<file path="src/rtl/detect_event_logger.sv">
// rtl/detect_event_logger.sv - timestamps detector hits into a small FWFT FIFO with event counter and overflow flag
module detect_event_logger #(
    parameter int TS_WIDTH  = 16,
    parameter int DEPTH     = 4,
    parameter int CNT_WIDTH = 8
) (
    input  logic                     clk,
    input  logic                     reset,
    input  logic                     enable,
    input  logic                     clear,
    input  logic                     detect,
    output logic                     rd_valid,
    input  logic                     rd_ready,
    output logic [TS_WIDTH-1:0]      rd_data,
    output logic [$clog2(DEPTH):0]   fifo_level,
    output logic [CNT_WIDTH-1:0]     evt_count,
    output logic                     overflow
);

    localparam int AW = $clog2(DEPTH);
    localparam int LW = AW + 1;

    logic [TS_WIDTH-1:0] ts;
    logic [TS_WIDTH-1:0] mem [DEPTH];
    logic [AW-1:0]       wr_ptr;
    logic [AW-1:0]       rd_ptr;
    logic [AW-1:0]       rd_ptr_next;
    logic [LW-1:0]       level_next;
    logic [TS_WIDTH-1:0] head_next;
    logic                evt;
    logic                pop;
    logic                full;
    logic                push;
    logic                drop;

    assign rd_valid = (fifo_level != '0);

    // Decide push/pop/drop for this edge and precompute the head entry that rd_data
    // must show afterwards; a push landing in the new head slot is forwarded from ts.
    always_comb begin
        evt         = enable & detect;
        pop         = rd_valid & rd_ready;
        full        = (fifo_level == LW'(DEPTH));
        push        = evt & (~full | pop);
        drop        = evt & full & ~pop;
        rd_ptr_next = pop ? rd_ptr + AW'(1) : rd_ptr;
        level_next  = fifo_level + LW'(push) - LW'(pop);
        head_next   = (push && (wr_ptr == rd_ptr_next)) ? ts : mem[rd_ptr_next];
    end

    // Entry storage; no reset needed since occupancy gates every read.
    always_ff @(posedge clk) begin
        if (!reset && !clear && push) begin
            mem[wr_ptr] <= ts;
        end
    end

    // Timestamp, pointers, occupancy, registered head, event counter and sticky overflow.
    always_ff @(posedge clk) begin
        if (reset) begin
            ts         <= '0;
            wr_ptr     <= '0;
            rd_ptr     <= '0;
            fifo_level <= '0;
            rd_data    <= '0;
            evt_count  <= '0;
            overflow   <= 1'b0;
        end else if (clear) begin
            // rd_data keeps its last value, as it does whenever the FIFO is empty
            ts         <= '0;
            wr_ptr     <= '0;
            rd_ptr     <= '0;
            fifo_level <= '0;
            evt_count  <= '0;
            overflow   <= 1'b0;
        end else begin
            if (enable) begin
                ts <= ts + TS_WIDTH'(1);
            end
            if (push) begin
                wr_ptr <= wr_ptr + AW'(1);
            end
            rd_ptr     <= rd_ptr_next;
            fifo_level <= level_next;
            if (level_next != '0) begin
                rd_data <= head_next;
            end
            if (evt && (evt_count != '1)) begin
                evt_count <= evt_count + CNT_WIDTH'(1);
            end
            if (drop) begin
                overflow <= 1'b1;
            end
        end
    end

endmodule

</file>
<file path="config.mk">
export PLATFORM = asap7
export DESIGN_NAME = detect_event_logger
export DESIGN_NICKNAME = d
export VERILOG_FILES = /design/src/rtl/detect_event_logger.sv
export SDC_FILE = /design/constraint.sdc
export NUM_CORES = 1
export LEC_CHECK = 0
export ABC_CLOCK_PERIOD_IN_PS = 970
export BUFFER_PORTS_ARGS = -buffer_cell BUFx2_ASAP7_75t_R
export CORE_AREA = 0.8 0.8 13.4 13.6
export CORNER = TC
export DETAILED_ROUTE_END_ITERATION = 10
export DIE_AREA = 0 0 14.2 14.4
export PLACE_DENSITY = 0.69
export SLEW_MARGIN = 30
export SYNTH_ARGS = -nofsm -noshare
export SYNTH_HDL_FRONTEND = slang
export SYNTH_SLANG_ARGS = --single-unit
</file>
<file path="constraint.sdc">
# times in ps, capacitances in fF
create_clock -name clk -period 970 [get_ports clk]
set_input_delay 145.5 -clock clk [delete_from_list [all_inputs] [get_ports clk]]
set_output_delay 145.5 -clock clk [all_outputs]
set_load 1 [all_outputs]
</file>
### Word-level counts from Yosys, hierarchy flattened

Memories as Yosys holds them, arrays and structs flattened. A register that Yosys moved wholly into a read port is not among the register bits.
Cells that the tools add are included.

* memory bits (writable): 64
* memories: 1
* flip-flop bits (word level): 32
* output and inout port bits: 29

* equality and inequality tests: 2
* muxes and demuxes: 3
* bitwise operators: 9
* reductions and logical operators: 9
* add/sub/neg operators: 6

Memories
* mem: depth 4, bits a word 16, read ports 1, clocked after memory_dff 1, write ports 1, line 24 `logic [TS_WIDTH-1:0] mem [DEPTH];`

Operators with widths (count)
* $add 16x1->16 const B: 1
* $add 8x1->8 const B: 1
* $ne 8x8->1 const B: 1
* $reduce_bool 3->1: 2
* $and 1x1->1: 5
* $add 2x1->2 const B: 2
* $add 3x1->3: 1
* $eq 3x3->1 const B: 1
* $logic_and 1x1->1: 3
* $not 1->1: 3
* $sub 3x1->3: 1
* $logic_not 1->1: 2
* $mux 1: 2
* $mux 2: 1
* $reduce_and 2->1: 1
* $reduce_or 2->1: 1
* $or 1x1->1: 1

### Logic depth before layout (Yosys ltp)

Gate-level depths: netlist of the first run.

* depth in word-level cells: 8
* depth in mapped cells: 11
* depth with buffers taken out: 10

### Worst setup path before layout of the first run

No wires, ideal clock.

* kind: input to register
* start: in enable
* end: reg rd_data[0], read port of mem
* buffers on the path: 1
* stages: 11
* data arrival time: 444.0 ps
* library setup time: 20.5 ps
* slack: 505.6 ps
* cell sequence: AND2x2 -> XNOR2x2 -> NAND2x1 -> FAx1 -> XNOR2x2 -> XNOR2x2 -> AO21x1 -> OA31x2 -> NOR2x1 -> BUFx2 -> AO32x1

* cells in the longest elaborated chain, start to end: 6

RTL lines
* start: declaration: line 9 `input logic enable,`
* $and 1x1->1: line 41 `evt = enable & detect;`
* $and 1x1->1: line 44 `push = evt & (~full | pop);`
* $add 3x1->3: line 47 `level_next = fifo_level + LW'(push) - LW'(pop);`
* $sub 3x1->3: line 47
* $reduce_bool 3->1: line 85 `if (level_next != '0) begin`
* $reduce_and 2->1 (no source line)
* end: declaration: line 14 `output logic [TS_WIDTH-1:0] rd_data,`

No other way between the ends.
A chain may end at the register's enable or synchronous reset.

### Worst setup path in the final report of the first run

* start: in rd_ready
* end: reg rd_data[0], read port of mem

* cells in the longest elaborated chain, start to end: 7
* elaborated cells on any way between the ends: 8
* classes of those cells: 2 x add/sub; 1 x mux; 3 x bitwise; 2 x reduce/logical

RTL lines
* start: declaration: line 13 `input logic rd_ready,`
* $and 1x1->1 *: line 42 `pop = rd_valid & rd_ready;`
* $or 1x1->1: line 44
* $and 1x1->1: line 44
* $add 3x1->3: line 47
* $sub 3x1->3: line 47
* $reduce_bool 3->1: line 85
* $reduce_and 2->1 (no source line)

Every way passes the cells marked *; elsewhere a longest branch is shown, timed or not.

==> results of run 1 <==
==> how the worst max path moves through the flow <==
stage / start / endpoint / slack, ps
6_report: rd_ready / rd_data[0] / 514
3_3_place_gp: rd_ready / rd_data[1] / 458
4_1_cts: fifo_level[2] / rd_data[0] / 525
2_1_floorplan: enable / rd_data[0] / 506
3_5_place_dp: rd_ready / rd_data[0] / 451
5_1_grt: fifo_level[2] / rd_data[0] / 500
==> state kept, by name, summed over array words and instances (netlist names) <==
signal,count
evt_count,8
fifo_level,3
mem,64
overflow,1
rd_data,16
rd_ptr,2
ts,16
wr_ptr,2
==> where the power goes <==
| part | switching, µW | internal, µW | leakage, µW | total (µW) |
|---|---|---|---|---|
| registers | 8.59 | 156 | 0.0246 | 164 |
| clock network | 46.8 | 35.5 | 0.00266 | 82.3 |
| logic | 18.9 | 21.4 | 0.0463 | 40.4 |
==> worst register-to-register path, stage by stage (launching register included) <==
cell	delay, ps
DFFHQNx1_ASAP7_75t_R	74
AND3x1_ASAP7_75t_R	39
INVx2_ASAP7_75t_R	14
AO31x2_ASAP7_75t_R	57
NAND2x1_ASAP7_75t_R	90
BUFx3_ASAP7_75t_R	60
AOI211x1_ASAP7_75t_R	52
OR3x1_ASAP7_75t_R	34
AO32x1_ASAP7_75t_R	30
==> layout make-up <==
cell class	count	area, µm²	area share [%]
clock inverters	4	0.5686	0.6944
clock buffers	12	1.677	2.048
repair buffers	38	2.829	3.454
inverters	45	1.983	2.422
multi-input cells	368	39.42	48.15
flip-flops and latches	112	32.66	39.89
well taps	94	2.741	3.348
==> metrics by stage <==
stage | area (µm²) | setup slack (ps)
detailed placement | 79.64 | 450.7
floorplan | 77.65 | 505.6
global route | 81.88 | 500.3
CTS | 81.88 | 524.7
finish | 81.88 | 514.0
global placement | 79.64 | 457.6
==> synth_stat cells (all sizes together) <==
cell    number  share of area, %
XOR2         6               1.2
OR5          2              0.30
NOR2         8              0.90
OAI21        5              0.75
BUF         48               4.6
XNOR2       10               2.1
AND3        77               8.7
OA21         8               1.1
AO21        12               1.4
OR3         26               2.9
AND2        47               5.3
OA211        6              0.90
OA31         1              0.28
AO32        16               2.4
FA           1              0.26
OR2          9               1.0
NOR3         1              0.21
AOI211      31               7.0
NAND2       33               3.7
DFFHQN     112                42
AO31         1              0.30
NAND3        1              0.21
AOI21       60               9.0
INV         45               2.6
OR4          7              0.92
==> cell families (layout without fill, tap and decap cells) <==
family / count (synthesis) / in the layout / synth area share (%)
and+or+nand+nor: 211 / 211 / 24.16
AOI/OAI and AO/OA: 140 / 140 / 23.04
DFF: 112 / 112 / 42.06
buffers and inverters: 93 / 99 / 7.172
xor gates and xnor gates: 16 / 16 / 3.305
adders and majority gates: 1 / 1 / 0.2629
==> layout by cell type (no fill, tap or decap), types with 4 or more instances in the layout <==
| master | instances |
|---|---|
| AND3x1_ASAP7_75t_R | 77 |
| INVx1_ASAP7_75t_R | 44 |
| OAI21x1_ASAP7_75t_R | 5 |
| AO32x1_ASAP7_75t_R | 16 |
| AOI21x1_ASAP7_75t_R | 60 |
| XNOR2x2_ASAP7_75t_R | 10 |
| OA21x2_ASAP7_75t_R | 8 |
| NOR2x1_ASAP7_75t_R | 8 |
| NAND2x1_ASAP7_75t_R | 33 |
| BUFx2_ASAP7_75t_R | 34 |
| AO21x1_ASAP7_75t_R | 12 |
| OR2x2_ASAP7_75t_R | 9 |
| AOI211x1_ASAP7_75t_R | 31 |
| BUFx4_ASAP7_75t_R | 9 |
| OR3x1_ASAP7_75t_R | 26 |
| OA211x2_ASAP7_75t_R | 6 |
| XOR2x2_ASAP7_75t_R | 6 |
| OR4x1_ASAP7_75t_R | 7 |
| BUFx3_ASAP7_75t_R | 4 |
| DFFHQNx1_ASAP7_75t_R | 112 |
| AND2x2_ASAP7_75t_R | 47 |
==> routing by layer <==
layer	vias to the layer above	wire length (µm)
M7	-	0
M6	2	0
M5	2	17
M4	26	88
M3	169	689
M2	2708	585
M1	1965	-
==> impl_metrics.ini, run 1 <==
[critical_path]
path_type_of_the_worst_setup_path = input pin to register
timing.critical_path.slowest_stage_cell = NAND2x1_ASAP7_75t_R
ff2ff_path_depth = 8
cpPeakStageDelay_ps = 66
required_ps = 1035
worst_setup_path_end_kind = register
regToRegSetupSlack_ps = 518
path_max_fanout = 36
critical_path.cell_chain = BUFx2 > INVx1 > OR4x1 > BUFx3 > NAND2x1 > BUFx3 > AOI211x1 > OR3x1 > AO32x1
critical_path_arrival_ps = 521
critPathMostFrequentCell = BUFx3_ASAP7_75t_R
worst_path_dominant_cell_family = buffers and inverters
crit-reg2reg-launch = fifo_level[2]
worstSetupPathDepth = 9
critPathLaunchType = input pin
timing.rr.end = rd_data[0]
crit_buf_inv = 4

[min_path]
launch_point_of_the_worst_hold_path = mem[3][8]
min-delay-path-class = register to register
holdPathEnd = mem[3][8]
hold-path-cell-count = 1

[clocking]
path_clk_slew_ps = 33
clkSinkCount = 112
clockRootBuffer = BUFx4_ASAP7_75t_R
cts_setup_buffers = 0
clock_latency_late_sink_ps = 70
htreeDepth = 3
cts_buffers = 9
ctsHoldBuffers = 0
cts.path.max_buffers = 2
cts_tree = done
post_cts.resized_instances = 0

[detailed_routing]
drt.antenna.violating_nets = 0
post_drt_via_cell_ratio = 7.239
post_drt_wl_per_cell_um = 2.052
num_vias = 4872
routed_wl_um = 1381
firstDrtPassIters = 3
detail_route.drc_violations = 0
detail_route.iter0.violations = 105

[floorplan]
placementRows = 47
dieArea_um2 = 204.5
die_width_um = 14.20
start_util_pct = 48.63
floorplan.core_area_um2 = 159.7
chipHeight_um = 14.40
io_pins = 35

[sta]
rsz0062_at_grt = false
max-slew-margin-rel_pct = 35.57
timing.final.setup_violations = 0
worstMarginPinSlew_ps = 206.2
fin_worst_skew_ps = 5.639
maxSlewViolCount = 0
share_of_the_cycle_needed_by_the_critical_path_after_routing_pct = 47.01
hold_ws_ps = 51.38
max_clock_freq_mhz = 2193
min_period_ps = 456.0
hold_viol = 0
final.setup.tns_ps = 0

[finish]
fill_cells = 783
final_util_pct = 51.28
drive_above_1_share_pct = 24.70
area_growth_pct = 5.445
count_of_inserted_antenna_diode_cells = 0
layout.nets = 581
layout.cells.non_filler = 673

[global_route]
globalRoute.totalOverflow = 0
busiest_layer = M2
m3_resource_use_gr_pct = 17.42
grt_pass1_vias = 4657
grt_util_m4_pct = 2.960
grtUsagem2_pct = 20.62
largest_net_degree_at_the_start_of_global_routing = 37
grtUsageTotal_pct = 8.764
grt_first_pass_wirelength_um = 2268

[power_and_ir_drop]
vdd_ir_drop_max_mv = 1.104
power.density_nw_per_um2 = 3506
post_layout_total_power_uw = 287.1
power_leakage_uw = 0.07361

[flow_run]
max_capacitance_violation_total = 0

[synthesis]
synth_warnings = 1
post_synth.cell_area_avg_um2 = 0.1355
synth.ff_latch_count = 112
synth_area_um2 = 77.65
yosysUniqueCellTypes = 27
mappedNetlistNets = 580
synth_sequential_area_ratio_pct = 42.06
syn_inst = 573

[placement]
place.detailed.instances = 657
detailed_place_hpwl_um = 924.9
placement.io_buffers = 34
place_congestion = 0.5494

[run_status]
run_status = finished clean
No activity file was read; power rests on OpenSTA's default activity.
==> run 2: changes to the inputs <==
--- a/config.mk
+++ b/config.mk
@@ -5,13 +5,13 @@
 export SDC_FILE = /design/constraint.sdc
 export NUM_CORES = 1
 export LEC_CHECK = 0
-export ABC_CLOCK_PERIOD_IN_PS = 970
+export ABC_CLOCK_PERIOD_IN_PS = 370
 export BUFFER_PORTS_ARGS = -buffer_cell BUFx2_ASAP7_75t_R
 export CORE_AREA = 0.8 0.8 13.4 13.6
 export CORNER = TC
 export DETAILED_ROUTE_END_ITERATION = 10
 export DIE_AREA = 0 0 14.2 14.4
-export PLACE_DENSITY = 0.69
+export PLACE_DENSITY = 0.71
 export SLEW_MARGIN = 30
 export SYNTH_ARGS = -nofsm -noshare
 export SYNTH_HDL_FRONTEND = slang
==> constraint.sdc (replaced) <==
# times in ps, capacitances in fF
create_clock -name clk -period 370 [get_ports clk]
set_input_delay 55.5 -clock clk [delete_from_list [all_inputs] [get_ports clk]]
set_output_delay 55.5 -clock clk [all_outputs]
set_load 1 [all_outputs]
==> run 2 against run 1 <==
Via count rose by 6.8%. Cell area rose by 4.6%. Register-to-register slack got worse by 510 ps. Combinational power rose to 2.9 times the previous value. Largest cell class unchanged. Largest power group unchanged.
==> impl_metrics.ini, run 2 (same netlist as run 1, synthesis figures left out) <==
[finish]
count_of_inserted_antenna_diode_cells = 0
largest-register = mem
multiInputGateArea_um2 = 39.95
register_area_um2 = 32.66
layout.nets = 618
final_common_cell = DFFHQNx1_ASAP7_75t_R
largest_register_ff_count = 64
fill_cells = 804
final_util_pct = 53.64
layout_common_cells = 112 x DFFHQNx1_ASAP7_75t_R, 76 x AND3x1_ASAP7_75t_R, 60 x AOI21x1_ASAP7_75t_R
postLayoutCellArea_um2 = 85.64
drive_above_1_share_pct = 29.43
area_growth_pct = 10.29
reg_top3 = mem x64, rd_data x16, ts x16

[placement]
detailed_place.area_um2 = 83.02
place_congestion = 0.5389
placement.io_buffers = 34
pre_cts_ws_ps = -26.44
detailed_place_hpwl_um = 1035

[critical_path]
critPathLaunchType = register
critPathMostFrequentCell = XNOR2x2_ASAP7_75t_R
critical_path.cell_chain = AND3x1 > INVx2 > AND3x4 > FAx1 > XNOR2x2 > XNOR2x2 > AO21x1 > OA31x2 > AND2x4 > AO32x1
critical_path_arrival_ps = 415
worst_setup_path_end_kind = register
cpPeakStageDelay_ps = 60
timing.critical_path.slowest_stage_cell = DFFHQNx1_ASAP7_75t_R
worst_path_dominant_cell_family = simple AND/OR/NAND/NOR gates
path_max_fanout = 8
crit_buf_inv = 1
path_type_of_the_worst_setup_path = register to register
required_ps = 425

[detailed_routing]
detail_route.iter0.violations = 65
detail_route.drc_violations = 0
drt.antenna.violating_nets = 0
post_drt_wl_per_cell_um = 2.087
num_vias = 5202
firstDrtPassIters = 2
routed_wl_um = 1480
post_drt_via_cell_ratio = 7.337

[global_route]
globalRoute.totalOverflow = 0
grt_pass1_vias = 4861
grt_first_pass_wirelength_um = 2359
grtUsageTotal_pct = 9.056
largest_net_degree_at_the_start_of_global_routing = 33

[sta]
max_clock_freq_mhz = 2779
setup_ws_ps = 10.12
max-slew-margin-rel_pct = 48.92
worstMarginPinSlew_ps = 163.5
min_period_ps = 359.9
fin_worst_skew_ps = 4.432
share_of_the_cycle_needed_by_the_critical_path_after_routing_pct = 97.26
hold_viol = 0
maxSlewViolCount = 0
rsz0062_at_grt = true
timing.final.setup_violations = 0

[floorplan]
floorplan.core_area_um2 = 159.7
start_util_pct = 48.63
die_width_um = 14.20
io_pins = 35
dieArea_um2 = 204.5
chipHeight_um = 14.40
placementRows = 47

[run_status]
run_status = finished clean

[clocking]
clkSinkCount = 112
clockRootBuffer = BUFx4_ASAP7_75t_R
path_clk_slew_ps = 30
htreeDepth = 3
clock_latency_late_sink_ps = 68
cts_tree = done
cts_buffers = 9
cts.path.max_buffers = 2

[power_and_ir_drop]
power_leakage_uw = 0.08148
power.density_nw_per_um2 = 8942
vdd_ir_drop_max_mv = 2.583
post_layout_total_power_uw = 765.8

[min_path]
min-delay-path-class = input pin to register

[flow_run]
max_capacitance_violation_total = 0
run 2: cell types whose count changed in the layout (fill, tap and decap cells not counted), sizes merged:
cell,delta
BUF,+38
INV,-3
AND2,+1
CKINVDC,-1
NOR2,+1
run 2: worst reg2reg max path: cells and delay by family, from the launching register on:
| kind | cells | stage delay (ps) |
|---|---|---|
| flip-flops | 1 | 60 |
| adder cells (fa/ha/maj) | 1 | 22 |
| XOR/XNOR | 2 | 71 |
| AND/OR/NAND/NOR | 3 | 93 |
| buffers and inverters | 1 | 13 |
| AO/OA/AOI/OAI | 3 | 89 |
run 2: what timing repair did:
action	4_1_cts	5_1_grt
resized for setup	0	2
setup endpoints to repair	0	16
hold endpoints to repair	0	0
setup buffers	0	3
hold buffers	0	0
run 2: path summary, 6_finish.rpt:
check | from | to | slack (ps) | cells after the start
max | fifo_level[0] | rd_data[8] | 10 | 10
min | clear | evt_count[7] | 28 | 3
max reg2reg | fifo_level[0] | rd_data[8] | 10 | 10
min reg2reg | mem[2][6] | mem[2][6] | 51 | 1
run 2: layout make-up:
| class | instances | area share (%) |
|---|---|---|
| clock buffers | 15 | 2.417 |
| multi-input cells | 370 | 46.65 |
| flip-flops and latches | 112 | 38.13 |
| well taps | 94 | 3.201 |
| repair buffers | 73 | 7.286 |
| inverters | 45 | 2.315 |
run 2: power breakdown:
group	leakage, µW	internal, µW	switching (µW)
sequential	0.0246	409	20.9
clock	0.00275	106	111
combinational	0.0541	62.9	56.1
total	0.0815	577	188
run 2: routing by layer:
metal  vias to the layer above  GRT usage [%]  wire length (µm)
M1                        2040              -                 -
M2                        2858          21.01               562
M3                         281          18.36               747
M4                          23          2.444               148
M5                           0          2.228                22
M6                           0              0                 0
M7                           -              0                 0
run 2: per-stage QoR:
stage | cells | hold slack, ps | TNS (ps)
global route | 709 | 25.98 | -0.2718
finish | 709 | 27.63 | 0
floorplan | 573 | 50.69 | -0.1235
global placement | 689 | 51.75 | -290.5
CTS | 704 | 26.28 | 0
detailed placement | 689 | 52.20 | -402.9
==> run 3: changes to the inputs <==
--- a/config.mk
+++ b/config.mk
@@ -7,11 +7,11 @@
 export LEC_CHECK = 0
 export ABC_CLOCK_PERIOD_IN_PS = 370
 export BUFFER_PORTS_ARGS = -buffer_cell BUFx2_ASAP7_75t_R
-export CORE_AREA = 0.8 0.8 13.4 13.6
+export CORE_AREA = 0.8 0.8 13.1 13.3
 export CORNER = TC
 export DETAILED_ROUTE_END_ITERATION = 10
-export DIE_AREA = 0 0 14.2 14.4
-export PLACE_DENSITY = 0.71
+export DIE_AREA = 0 0 13.9 14.1
+export PLACE_DENSITY = 0.74
 export SLEW_MARGIN = 30
 export SYNTH_ARGS = -nofsm -noshare
 export SYNTH_HDL_FRONTEND = slang
==> run 3 against run 2 <==
Sequential power hardly changed. Critical path depth stayed put. Core utilization is 2.0 points higher. Clock-buffer cell count is 1 lower. Power is 1.2% lower. Critical endpoint is now rd_data[9]. Largest cell class unchanged. Highest routed layer unchanged.
==> impl_metrics.ini, run 3 (same netlist as run 1, synthesis figures left out) <==
[global_route]
largest_net_degree_at_the_start_of_global_routing = 33
globalRoute.totalOverflow = 0
grtUsageTotal_pct = 9.603
grt_first_pass_wirelength_um = 2374
grt_pass1_vias = 4872

[power_and_ir_drop]
vdd_ir_drop_max_mv = 3.385
power.density_nw_per_um2 = 8937
power_leakage_uw = 0.07957
p_sw_uw = 193.5
switching_share_pct = 25.57
clock_group_share_of_total_power_pct = 28.1
post_layout_total_power_uw = 756.6
combinationalPowerShare_pct = 15.2
seq_power_share_pct = 56.7
p_int_uw = 563.1

[sta]
timing.final.setup_violations = 0
hold_ws_ps = 28.22
max-slew-margin-rel_pct = 44.12
maxSlewViolCount = 0
rsz0062_at_grt = false
max_clock_freq_mhz = 2787
min_period_ps = 358.8
fin_worst_skew_ps = 5.244
worstMarginPinSlew_ps = 178.8
share_of_the_cycle_needed_by_the_critical_path_after_routing_pct = 96.98
hold_viol = 0
setup_ws_ps = 11.16

[critical_path]
critical_path.cell_chain = AND3x2 > INVx2 > AND3x4 > FAx1 > XNOR2x2 > XNOR2x2 > AO21x1 > OA31x2 > AND2x4 > AO32x1
path_type_of_the_worst_setup_path = register to register
worst_setup_path_end_kind = register
critical_path_arrival_ps = 415
critPathLaunchType = register
cpPeakStageDelay_ps = 59
worstSetupPathDepth = 10
worst_path_dominant_cell_family = simple AND/OR/NAND/NOR gates
crit_buf_inv = 1
path_max_fanout = 16
required_ps = 426
critPathMostFrequentCell = XNOR2x2_ASAP7_75t_R
timing.critical_path.slowest_stage_cell = DFFHQNx1_ASAP7_75t_R
ff2ff_path_depth = 10

[clocking]
cts_tree = done
cts_setup_buffers = 0
clkSinkCount = 112
htreeDepth = 3
clockRootBuffer = BUFx4_ASAP7_75t_R
path_clk_slew_ps = 29
cts_buffers = 9
clock_latency_late_sink_ps = 69
cts.path.max_buffers = 2

[detailed_routing]
detail_route.iter0.violations = 83
post_drt_wl_per_cell_um = 2.106
routed_wl_um = 1474
m2Wirelength_um = 571
dr_wl_m4_um = 142
post_drt_via_cell_ratio = 7.430
m3RoutedLength_um = 738
drt.antenna.violating_nets = 0
top_layer = M5
num_vias = 5201
firstDrtPassIters = 4
detail_route.drc_violations = 0

[placement]
place_congestion = 0.5469
pre_cts_ws_ps = -22.45
detailed_place_hpwl_um = 980.5
placement.io_buffers = 34
detailed_place.area_um2 = 82.49
place.detailed.instances = 683

[floorplan]
start_util_pct = 51.01
dieArea_um2 = 196.0
floorplan.core_area_um2 = 152.2
chipHeight_um = 14.10
io_pins = 35
die_width_um = 13.90
placementRows = 46

[finish]
fill_cells = 762
layout.cells.non_filler = 700
layout_common_cells = 112 x DFFHQNx1_ASAP7_75t_R, 75 x AND3x1_ASAP7_75t_R, 60 x AOI21x1_ASAP7_75t_R
postLayoutCellArea_um2 = 84.67
largest_register_ff_count = 64
largest-register = mem
layout.nets = 610
multiInputGateArea_um2 = 39.82
count_of_inserted_antenna_diode_cells = 0
register_area_um2 = 32.66
drive_above_1_share_pct = 28.78
reg_top3 = mem x64, rd_data x16, ts x16
area_growth_pct = 9.031
final_common_cell = DFFHQNx1_ASAP7_75t_R

[min_path]
min-delay-path-class = input pin to register
hold-path-cell-count = 3

[run_status]
run_status = finished clean

[flow_run]
max_capacitance_violation_total = 0
## run 3: changes by cell type in the layout (fill, tap and decap cells not counted)
cell and delta:
BUFx2_ASAP7_75t_R -1, BUFx6f_ASAP7_75t_R -2, BUFx3_ASAP7_75t_R -5, INVx3_ASAP7_75t_R +1
AND3x2_ASAP7_75t_R +1, AND2x4_ASAP7_75t_R -1, BUFx10_ASAP7_75t_R -2, INVx6_ASAP7_75t_R +1
BUFx4f_ASAP7_75t_R +2, AND3x1_ASAP7_75t_R -1
## run 3: path summary, 6_finish.rpt
check | slack, ps | endpoint | from
setup / recovery | 11 | rd_data[9] | fifo_level[0]
hold / removal | 28 | evt_count[7] | clear
setup reg to reg | 11 | rd_data[9] | fifo_level[0]
hold reg to reg | 51 | mem[2][2] | mem[2][2]
## run 3: power groups by stage
stage	clock network [µW]	logic (µW)	registers, µW
floorplan	0	90.7	443
global placement	0	113	445
detailed placement	0	115	446
CTS	213	115	429
global route	224	122	431
finish	212	115	429
## run 3: per-stage QoR
| stage | util (%) | setup TNS (ps) |
|---|---|---|
| floorplan | - | -0.1235 |
| global placement | 54.19 | -254.2 |
| detailed placement | 54.19 | -346.3 |
| CTS | 55.51 | 0 |
| global route | 55.61 | 0 |
| finish | 55.61 | 0 |
## run 3: area by class of cell
class | count | share of cell area (%)
clock buffers | 14 | 2.153
clock inverters | 2 | 0.2239
well taps | 92 | 3.169
repair buffers | 66 | 6.509
multi-input cells | 369 | 47.03
flip-flops and latches | 112 | 38.57
inverters | 45 | 2.342
## run 3: what timing repair did
action / 4_1_cts / 5_1_grt
endpoints found under the setup margin: 0 / 16
hold buffers: 0 / 0
gates resized for setup: 0 / 2
## run 3: worst register-to-register path, stage by stage, from the launching register on
cell and delay (ps):
DFFHQNx1_ASAP7_75t_R 59, AND3x2_ASAP7_75t_R 34, INVx2_ASAP7_75t_R 10, AND3x4_ASAP7_75t_R 24
FAx1_ASAP7_75t_R 24, XNOR2x2_ASAP7_75t_R 41, XNOR2x2_ASAP7_75t_R 30, AO21x1_ASAP7_75t_R 18
OA31x2_ASAP7_75t_R 40, AND2x4_ASAP7_75t_R 34, AO32x1_ASAP7_75t_R 33
## run 3: routing by layer
| layer | vias up | GRT usage (%) |
|---|---|---|
| M1 | 2024 | - |
| M2 | 2874 | 21.91 |
| M3 | 280 | 19.77 |
| M4 | 23 | 2.844 |
| M5 | 0 | 2.103 |
| M6 | 0 | 0 |
| M7 | - | 0 |
